===== config.mk =====
export PLATFORM = ihp-sg13g2
export DESIGN_NAME = demux8_seq
export DESIGN_NICKNAME = d
export VERILOG_FILES = /design/src/rtl/demux8_seq.sv
export SDC_FILE = /design/constraint.sdc
export NUM_CORES = 1
export LEC_CHECK = 0
export BUFFER_PORTS_ARGS = -buffer_cell sg13g2_buf_4
export CORE_UTILIZATION = 35
export CTS_BUF_LIST = sg13g2_buf_8
export DETAILED_ROUTE_END_ITERATION = 16
export PLACE_DENSITY = 0.64
export SKIP_CTS_REPAIR_TIMING = 1
export SYNTH_ARGS = -nofsm -noshare
export SYNTH_HDL_FRONTEND = slang
export SYNTH_SLANG_ARGS = --single-unit

===== constraint.sdc =====
create_clock -name clk -period 1.3 [get_ports clk]
set_input_delay 0.065 -clock clk [delete_from_list [all_inputs] [get_ports clk]]
set_output_delay 0.065 -clock clk [all_outputs]
set_load 0.1 [all_outputs]

===== src/rtl/demux8_seq.sv =====
// Eight-slot frame assembler: words are steered into registered slots either by
// an internal fill pointer or by an explicit address, and released per frame.
module demux8_seq #(
    parameter int WIDTH = 32
) (
    input  logic             clk,
    input  logic             rst_n,
    input  logic [WIDTH-1:0] data_in,
    input  logic             in_valid,
    output logic             in_ready,
    input  logic             auto,
    input  logic [2:0]       select,
    input  logic             clear,
    output logic [WIDTH-1:0] d0,
    output logic [WIDTH-1:0] d1,
    output logic [WIDTH-1:0] d2,
    output logic [WIDTH-1:0] d3,
    output logic [WIDTH-1:0] d4,
    output logic [WIDTH-1:0] d5,
    output logic [WIDTH-1:0] d6,
    output logic [WIDTH-1:0] d7,
    output logic [7:0]       valid_mask,
    output logic             frame_valid,
    input  logic             frame_ack,
    output logic [15:0]      frame_count
);

    typedef enum logic {
        FILL = 1'b0,
        FULL = 1'b1
    } state_e;

    state_e           state_q, state_d;
    logic [2:0]       ptr_q, ptr_d;
    logic [7:0]       mask_q, mask_d;
    logic [15:0]      count_q, count_d;
    logic [WIDTH-1:0] slot_q [8];
    logic [WIDTH-1:0] slot_d [8];

    logic       accept;
    logic [2:0] target;
    logic [7:0] mask_set;

    assign in_ready = (state_q == FILL);
    assign accept   = in_valid && in_ready;
    assign target   = auto ? ptr_q : select;
    assign mask_set = mask_q | (8'b1 << target);

    always_comb begin
        state_d = state_q;
        ptr_d   = ptr_q;
        mask_d  = mask_q;
        count_d = count_q;
        slot_d  = slot_q;

        if (clear) begin
            // Clear wins over both a pending accept and a frame release.
            state_d = FILL;
            ptr_d   = 3'd0;
            mask_d  = 8'd0;
            for (int i = 0; i < 8; i++) slot_d[i] = '0;
        end else if (state_q == FULL) begin
            if (frame_ack) begin
                state_d = FILL;
                ptr_d   = 3'd0;
                mask_d  = 8'd0;
                count_d = count_q + 16'd1;
            end
        end else if (accept) begin
            slot_d[target] = data_in;
            mask_d         = mask_set;
            if (auto) ptr_d = ptr_q + 3'd1;
            if (mask_set == 8'hFF) state_d = FULL;
        end
    end

    always_ff @(posedge clk or negedge rst_n) begin
        if (!rst_n) begin
            state_q <= FILL;
            ptr_q   <= 3'd0;
            mask_q  <= 8'd0;
            count_q <= 16'd0;
            // NOTE: slot storage is reset too, since a reset must discard frame contents.
            for (int i = 0; i < 8; i++) slot_q[i] <= '0;
        end else begin
            state_q <= state_d;
            ptr_q   <= ptr_d;
            mask_q  <= mask_d;
            count_q <= count_d;
            slot_q  <= slot_d;
        end
    end

    assign d0          = slot_q[0];
    assign d1          = slot_q[1];
    assign d2          = slot_q[2];
    assign d3          = slot_q[3];
    assign d4          = slot_q[4];
    assign d5          = slot_q[5];
    assign d6          = slot_q[6];
    assign d7          = slot_q[7];
    assign valid_mask  = mask_q;
    assign frame_valid = (state_q == FULL);
    assign frame_count = count_q;

endmodule


==> flow_summary.toml, run 1 <==
[outcome]
status = "finished, final reports clean"

[global_route]
grt_max_degree = 9
antenna_found_initial = 0
first_global_vias = 10959
track_usage = 0.09392
grt-ovfl-total = 0
grt_pass1_wl_um = 89750

[clocking]
cts_tree = "built"
clkTransAtPathRegs_ns = 0.04
cts_buffers = 45
cts_buffer_depth = 3
clk_latency_ns = 0.29
cts_root_buffer = "buf_8"
htree_levels = 3
cts.sinks = 284

[die]
boundaryPins = 323
num_tap_cells = 0
rows = 67
core_area_um2 = 64550
start_util = 0.3531
die_area_um2 = 84210
die_h_um = 290.2
die_w_um = 290.2

[detailed_routing]
ant_nets = 0
drc_errors = 0
vias = 10705
first_pass_iters = 4
drtIter0Drc = 558
detail_route.vias_per_cell = 5.967
wl_um = 61260
wl_per_cell_um = 34.14

[worst_setup_path]
slowest_delay_ns = 0.20
r2r_slack_ns = 0.08
critPathLaunchType = "register"
critPathKind = "reg2reg"
cp_cell_sequence = "nor2b_2, nor2b_2, buf_4, buf_1, nand2_2, buf_4, buf_2, nand2_1, a21oi_1"
crit_arrival_ns = 1.38
endpoint_kind = "register"
cp.required_ns = 1.46
crit_slowest_cell = "dfrbpq_2"
r2r_end = "d0[16]"
reg2reg_depth = 9
timing.rr.start = "frame_valid"
crit_fanout = 8

[power_and_ir_drop]
p_per_area_nw_per_um2 = 649.9
switchingPower_w = 0.003862
p_leak_nw = 2393
p_sw_frac = 0.1990
power.internal_w = 0.01554
ir_drop_mv = 12.71
pwr-share-clk = 0.260
combPwrFrac = 0.109
pwr-share-seq = 0.631

[worst_hold_path]
hold_path_class = "in2reg"
min_from = "frame_ack"
holdPathStages = 3
holdPathEnd = "frame_count[0]"

[timing]
setup_viol = 0
finalCriticalPeriod_ns = 1.222
slew_headroom = 0.8948
max_freq_ghz = 0.8180
drv_fanout = 0
clock_skew_ns = 0.01001
hold_viol_final = 0
setup-tns-final_ns = 0
final_max_slew_viol_count = 0
setup_slack_ns = 0.07750
worst_slew_pin_slew_ns = 0.2637
min_period_over_period = 0.9404

[job]
cap_violations = 0

[yosys]
syn_nets = 1349
synth_top_cell_by_area = "dfrbpq_1"
syn_area_per_cell_um2 = 17.43
synth_flop_cell = "dfrbpq_1"
postSynthCellCount = 1308
synth-seq-cells = 284
synth.area.top_cells = "dfrbpq_1, nand2_1, a21oi_1"
synthesis.area_um2 = 22790
ys_seq_area_frac = 0.6104
synth_cell_types = 30
synth_top_area_share = 0.6104
yosysWarnings = 1

[final_layout]
final_common_cell = "nand2_1"
nFillCells = 3703
antenna-diode-count = 0
nets = 1830
area_delta_synth_final_pct = 31.00
layout_common_cells = "nand2_1, buf_4, dfrbpq_1"
drive_above_1_share = 0.2676

[placement]
dp_slack_ns = 0.03603
gp_congestion = 0.5641
hpwlAfterDp_um = 48010
io_buffers = 322
==> cells by family (layout without fill, tap and decap cells) <==
| logic type | count (synthesis) | count (layout) | synth area share |
|---|---|---|---|
| muxes | 1 | 1 | 0.0008757 |
| and+or+nand+nor | 588 | 588 | 0.1954 |
| DFF | 284 | 284 | 0.6104 |
| xor gates and xnor gates | 16 | 16 | 0.01019 |
| buffers and inverters | 136 | 622 | 0.06934 |
| AOI/OAI and AO/OA | 283 | 283 | 0.1138 |
==> area by class of cell <==
| cell class | count | area [µm²] | area share |
|---|---|---|---|
| clock buffers | 49 | 1156 | 0.03871 |
| clock inverters | 3 | 18.14 | 0.0006077 |
| inverters | 4 | 23.59 | 0.0007900 |
| multi-input cells | 888 | 7310 | 0.2448 |
| flip-flops and latches | 284 | 13930 | 0.4664 |
| repair buffers | 566 | 7425 | 0.2487 |
==> power groups by stage <==
| stage | Sequential, W | Combinational, W | Clock, W |
|---|---|---|---|
| 2_1_floorplan | 0.0131 | 0.000551 | 0 |
| 3_3_place_gp | 0.0124 | 0.00203 | 0 |
| 3_5_place_dp | 0.0124 | 0.00206 | 0 |
| 5_1_grt | 0.0122 | 0.00224 | 0.00544 |
| 4_1_cts | 0.0122 | 0.00206 | 0.00511 |
| 6_report | 0.0122 | 0.00211 | 0.00505 |
==> sequential cells by signal, summed over array words and instances, names as in the netlist, 8 cells and up <==
| register | count |
|---|---|
| d1 | 32 |
| d7 | 32 |
| d2 | 32 |
| d3 | 32 |
| d0 | 32 |
| d6 | 32 |
| valid_mask | 8 |
| d4 | 32 |
| frame_count | 16 |
| d5 | 32 |
==> critical path, delay by kind of cell, from the launching register on <==
kind / cells / cell delay (ns)
compound gates: 1 / 0.07
simple gates: 4 / 0.36
buf+inv: 4 / 0.46
flops: 1 / 0.20
==> metal layers <==
metal,up-vias,wire (µm),global-route usage
Metal1,5426,-,-
Metal2,5118,31560,0.2255
Metal3,159,28790,0.1566
Metal4,2,882,0
Metal5,-,27,0
==> synthesized netlist by cell type, types with 5 or more instances <==
| cell type | count |
|---|---|
| nand4_1 | 6 |
| buf_4 | 10 |
| nor2_1 | 11 |
| buf_2 | 30 |
| a21oi_1 | 266 |
| xnor2_1 | 10 |
| xor2_1 | 6 |
| buf_8 | 29 |
| nand2_1 | 519 |
| and2_1 | 16 |
| dfrbpq_1 | 284 |
| o21ai_1 | 10 |
| nand2b_1 | 5 |
| buf_1 | 63 |
| nand2_2 | 8 |
==> worst max path at each step <==
stage / from / to / slack [ns]
after detailed placement: auto / d2[3] / 0.04
after global routing: frame_valid / d6[14] / -0.006
after floorplan: frame_valid / frame_count[9] / -0.01
final: frame_valid / d0[16] / 0.08
after global placement: auto / d2[5] / 0.06
after CTS: frame_valid / d6[18] / 0.04
==> stage by stage <==
step	instance area, µm²	util	cells	hold WS [ns]	power (W)
2_1_floorplan	22800	-	1308	0.1620	0.01362
3_3_place_gp	28100	0.4354	1707	0.2758	0.01439
3_5_place_dp	28110	0.4355	1708	0.2751	0.01441
4_1_cts	29280	0.4537	1760	-0.03956	0.01941
5_1_grt	29860	0.4625	1794	0.02635	0.01993
6_report	29860	0.4625	1794	0.03823	0.01941
(Power assumes the default switching activity.)
==> run 2, diff against run 1 <==
Settings changed: ABC_AREA set to 1, PLACE_DENSITY 0.64 to 0.65.
==> run 2 against run 1 <==
  * The run now ends with setup timing unresolved
  * Total power rose by 5.2%
  * Core utilization rose by 3.5 points
  * Combinational power rose by 36%
  * Critical path depth rose by 2
  * First-iteration DRC count fell by 15%
  * Synthesized cell count fell by 21%
  * Sequential power barely moved
  * Synthesized area fell by 13%
  * Clock power barely moved
==> flow_summary.toml, run 2 <==
[detailed_routing]
drt-metal2-wl_um = 29340
detail_route.vias_per_cell = 5.976
drtIter0Drc = 476
wl_metal3_um = 27410
metal4WireLength_um = 730
wl_um = 57470
drc_errors = 0
wl_per_cell_um = 36.56
ant_nets = 0
first_pass_iters = 5
vias = 9394

[clocking]
cts_tree = "built"
clkTransAtPathRegs_ns = 0.03
cts_buffers = 45
clk_latency_ns = 0.28
htree_levels = 3
cts_buffer_depth = 3
cts.sinks = 284
cts_root_buffer = "buf_8"

[final_layout]
antenna-diode-count = 0
final_common_cell = "buf_4"
area_delta_synth_final_pct = 39.30
drive_above_1_share = 0.3263
nFillCells = 3121
nets = 1609
layout_common_cells = "buf_4, nand2_1, dfrbpq_1"
final_area_um2 = 27740

[worst_setup_path]
crit_family = "simple AND/OR/NAND/NOR gates"
critPathLaunchType = "register"
crit_arrival_ns = 1.49
cp.required_ns = 1.46
critPathKind = "reg2reg"
endpoint_kind = "register"
crit_slowest_cell = "dfrbpq_2"
path_buf_inv = 2
slowest_delay_ns = 0.20
cp_cell_sequence = "nand2_2, nor2_2, nand4_1, buf_2, nor3_2, nand3_1, nor3_2, buf_1, nand2_2, nor2_1, a21oi_1"
crit_fanout = 4

[outcome]
status = "finished with violations"
failed_checks = "setup timing"

[die]
num_tap_cells = 0
die_w_um = 273.5
die_h_um = 273.5
core_area_um2 = 55800
die_area_um2 = 74820
boundaryPins = 323
start_util = 0.3569
rows = 62

[yosys]
synth_flop_cell = "dfrbpq_1"
synthSimpleGateAreaFrac = 0.1371
synth_top_area_share = 0.6987
synthXorXnorAreaFrac = 0.007289
synth_most_common_cell = "nand2_1"
synthTopCellsByCount = "nand2_1, dfrbpq_1, o21ai_1"
synth_comb_area_leader = "simple AND/OR/NAND/NOR gates"
syn_area_per_cell_um2 = 19.35
synth_compound_area_frac = 0.1285
synth_cell_types = 19
synth.area.top_cells = "dfrbpq_1, o21ai_1, nand2_1"
synthMuxAreaShare = 0
synth-seq-cells = 284
postSynthCellCount = 1029
ys_seq_area_frac = 0.6987
synthesis.area_um2 = 19910
yosysWarnings = 1
syn_nets = 1070
synth_top_cell_by_area = "dfrbpq_1"

[global_route]
track_usage = 0.09717
first_global_vias = 9919
grt_pass1_wl_um = 81190
antenna_found_initial = 0
grt_max_degree = 9
grt-ovfl-total = 0

[power_and_ir_drop]
ir_drop_mv = 14.45
p_leak_nw = 1972
p_per_area_nw_per_um2 = 735.8
finalPower_w = 0.02041

[timing]
worst_slew_pin_slew_ns = 0.4457
slew_headroom = 0.8223
min_period_over_period = 1.023
setup_viol = 3
final_max_slew_viol_count = 0
finalCriticalPeriod_ns = 1.330
max_freq_ghz = 0.7521
grt_setup_unrepaired = "true"
hold_viol_final = 0
clock_skew_ns = 0.005378
drv_fanout = 0
setup_slack_ns = -0.02955

[job]
cap_violations = 0

[placement]
place_area_um2 = 26160
gp_congestion = 0.5670
hpwlAfterDp_um = 44850
io_buffers = 322

[worst_hold_path]
hold_path_class = "in2reg"
## run 2: cell families (layout without fill, tap and decap cells)
| logic type | Yosys count | count (layout) |
|---|---|---|
| simple gates | 367 | 367 |
| flops | 284 | 284 |
| compound gates | 282 | 282 |
| buf+inv | 86 | 629 |
| xor+xnor | 10 | 10 |
## run 2: per-layer routing
metal,part of all wire,GRT usage
Metal4,0.013,0.0005169
Metal3,0.48,0.1683
Metal5,0,0
Metal2,0.51,0.2247
## run 2: area by class of cell
type | instances | area, µm² | area share
flip-flops and latches | 284 | 13930 | 0.5020
repair buffers | 546 | 6893 | 0.2485
multi-input cells | 659 | 5554 | 0.2002
clock buffers | 50 | 1179 | 0.04252
inverters | 32 | 181.4 | 0.006541
clock inverters | 1 | 5.443 | 0.0001962
## run 2: worst paths after layout
check / from / to / slack, ns / cells after the start
hold / removal: auto / ptr_q[0] / 0.03 / 3
hold reg to reg: frame_count[15] / frame_count[15] / 0.29 / 1
setup reg to reg: frame_valid / frame_count[14] / -0.03 / 11
min in group asynchronous: rst_n / d7[27] / 0.13 / 2
setup / recovery: frame_valid / frame_count[14] / -0.03 / 11
max in group asynchronous: rst_n / ptr_q[1] / 0.60 / 5
## run 2: through the flow
step	util	setup WS [ns]	cells	hold WS, ns	TNS (ns)
after floorplan	-	-0.3099	1029	0.1620	-1.297
after global placement	0.4688	-0.05243	1497	0.2162	-1.294
after detailed placement	0.4689	-0.09220	1498	0.2174	-5.269
after CTS	0.4901	-0.1034	1549	-0.09613	-6.706
after global routing	0.4971	-0.1199	1572	0.02052	-1.535
final	0.4971	-0.02955	1572	0.03422	-0.05285
## run 2: power by group
| group | total, W | internal, W | switching [W] |
|---|---|---|---|
| clock | 0.00506 | 0.00284 | 0.00222 |
| sequential | 0.0125 | 0.0123 | 0.000168 |
| combinational | 0.00287 | 0.000768 | 0.00210 |
| total | 0.0204 | 0.0159 | 0.00449 |
## run 2: tightest hold or removal path, delay by kind of cell
kind / cells / cell delay [ns]
simple gates: 1 / 0.06
buf+inv: 1 / 0.08
compound gates: 1 / 0.07
==> run 3, diff against run 2 <==
Settings changed: PLACE_DENSITY 0.65 to unset, SKIP_CTS_REPAIR_TIMING 1 to unset.
==> run 3 against run 2 <==
  * The run still ends with setup timing unresolved
  * Sequential share of layout area down 0.085 points
  * First-iteration DRC count up 6.9%
  * Register-to-register slack better by 0.03 ns
  * Critical path depth down 1
  * Via count up 0.65%
  * Hold slack better by 0.0034 ns
  * Sequential power about the same
  * Combinational power about the same
  * Core utilization up 0.085 points
==> flow_summary.toml, run 3 (synthesis gave the netlist of run 2 again) <==
[outcome]
status = "finished with violations"
failed_checks = "setup timing"

[detailed_routing]
first_pass_iters = 4
wl_per_cell_um = 36.68
detail_route.vias_per_cell = 6.018
ant_nets = 0
wl_um = 57620
drtIter0Drc = 509
drc_errors = 0
vias = 9455

[power_and_ir_drop]
p_leak_nw = 1968
p_per_area_nw_per_um2 = 735.5
ir_drop_mv = 14.59

[final_layout]
final_area_um2 = 27790
seq_area_um2 = 13930
drive_above_1_share = 0.3304
antenna-diode-count = 0
nFillCells = 3127
fin_cells = 1571
nets = 1608
layout_common_cells = "buf_4, nand2_1, dfrbpq_1"
multi_input_area_um2 = 5558
area_delta_synth_final_pct = 39.54
final_common_cell = "buf_4"

[global_route]
first_global_vias = 9940
grt-ovfl-total = 0
grt_max_degree = 9
antenna_found_initial = 0
track_usage = 0.09740
grt_pass1_wl_um = 81370

[timing]
max_freq_ghz = 0.7687
worst_slew_pin_slew_ns = 0.4292
clock_skew_ns = 0.005675
final_max_slew_viol_count = 0
setup_slack_ns = -0.0008619
holdWs_ns = 0.03763
hold_viol_final = 0
drv_fanout = 0
min_period_over_period = 1.001
grt_setup_unrepaired = "true"
finalCriticalPeriod_ns = 1.301
setup_viol = 1
slew_headroom = 0.8288

[worst_setup_path]
path_buf_inv = 2
critPathLaunchType = "register"
crit_arrival_ns = 1.46
slowest_delay_ns = 0.19
crit_slowest_cell = "dfrbpq_2"
endpoint_kind = "register"
crit_family = "simple AND/OR/NAND/NOR gates"
cp_cell_sequence = "nand2_2, nor2_2, nand4_1, buf_2, nor3_2, nand3_1, nor3_2, buf_1, nand3_1, a21oi_1"
cp.required_ns = 1.46
critPathKind = "reg2reg"
crit_fanout = 4

[placement]
gp_congestion = 0.5670
io_buffers = 322
hpwlAfterDp_um = 44850
dp.cells = 1498
place_area_um2 = 26160

[worst_hold_path]
hold_path_class = "in2reg"

[die]
boundaryPins = 323
num_tap_cells = 0
start_util = 0.3569
die_area_um2 = 74820
rows = 62
core_area_um2 = 55800
die_w_um = 273.5
die_h_um = 273.5

[clocking]
cts_buffer_depth = 3
clk_latency_ns = 0.28
cts_tree = "built"
clkTransAtPathRegs_ns = 0.03
cts_buffers = 45
cts_root_buffer = "buf_8"
htree_levels = 3
cts.sinks = 284

[job]
cap_violations = 0
==> run 3: cell count changes in the layout (fill, tap and decap cells not counted), sizes merged <==
cell / before / now
buf: 594 / 593
==> run 3: metrics by stage <==
| step | total power, W | util | TNS [ns] | worst slack, ns |
|---|---|---|---|---|
| 4_1_cts | 0.02039 | 0.4915 | 0 | 0.006685 |
| 3_3_place_gp | 0.01538 | 0.4688 | -1.294 | -0.05243 |
| 5_1_grt | 0.02092 | 0.4980 | -0.7671 | -0.08427 |
| 2_1_floorplan | 0.01420 | - | -1.297 | -0.3099 |
| 3_5_place_dp | 0.01541 | 0.4689 | -5.269 | -0.09220 |
| 6_report | 0.02044 | 0.4980 | -0.0008619 | -0.0008619 |
==> run 3: worst register-to-register path, stage by stage, from the launching register on <==
cell      delay, ns
dfrbpq_2       0.19
nand2_2        0.05
nor2_2         0.06
nand4_1        0.14
buf_2          0.12
nor3_2         0.08
nand3_1        0.13
nor3_2         0.14
buf_1          0.10
nand3_1        0.07
a21oi_1        0.08
==> run 3: final timing paths <==
path	from	endpoint	slack [ns]	depth (start not counted)
worst max-delay path	frame_valid	frame_count[14]	-0.0009	10
worst min-delay path	auto	ptr_q[0]	0.04	3
worst max register to register	frame_valid	frame_count[14]	-0.0009	10
worst min register to register	frame_count[15]	frame_count[15]	0.29	1
max in group asynchronous	rst_n	ptr_q[1]	0.61	5
min in group asynchronous	rst_n	d7[27]	0.13	2
==> run 3: layout make-up <==
| cell class | count | area share |
|---|---|---|
| multi-input cells | 659 | 0.2000 |
| repair buffers | 545 | 0.2493 |
| clock buffers | 50 | 0.04244 |
| flip-flops and latches | 284 | 0.5012 |
| clock inverters | 1 | 0.0001959 |
| inverters | 32 | 0.006856 |
==> run 3: repair_timing <==
| action | in CTS | in global routing |
|---|---|---|
| gates resized for setup | 5 | 61 |
| hold buffers | 2 | 0 |
| setup endpoints to repair | 132 | 217 |
| setup buffers | 3 | 17 |
| pin swaps | 3 | 18 |
| gates cloned | 0 | 0 |
| hold endpoints to repair | 1 | 0 |
==> run 3: layer usage <==
metal	track usage	up-vias	wire length [µm]
Metal1	-	4719	-
Metal2	0.2255	4626	29470
Metal3	0.1685	110	27510
Metal4	0.0005169	0	641
Metal5	0	-	0
==> run 3: report_power, final <==
group	switching [W]	internal [W]
clock network	0.00222	0.00284
registers	0.000169	0.0123
logic	0.00211	0.000783
total	0.00450	0.0159
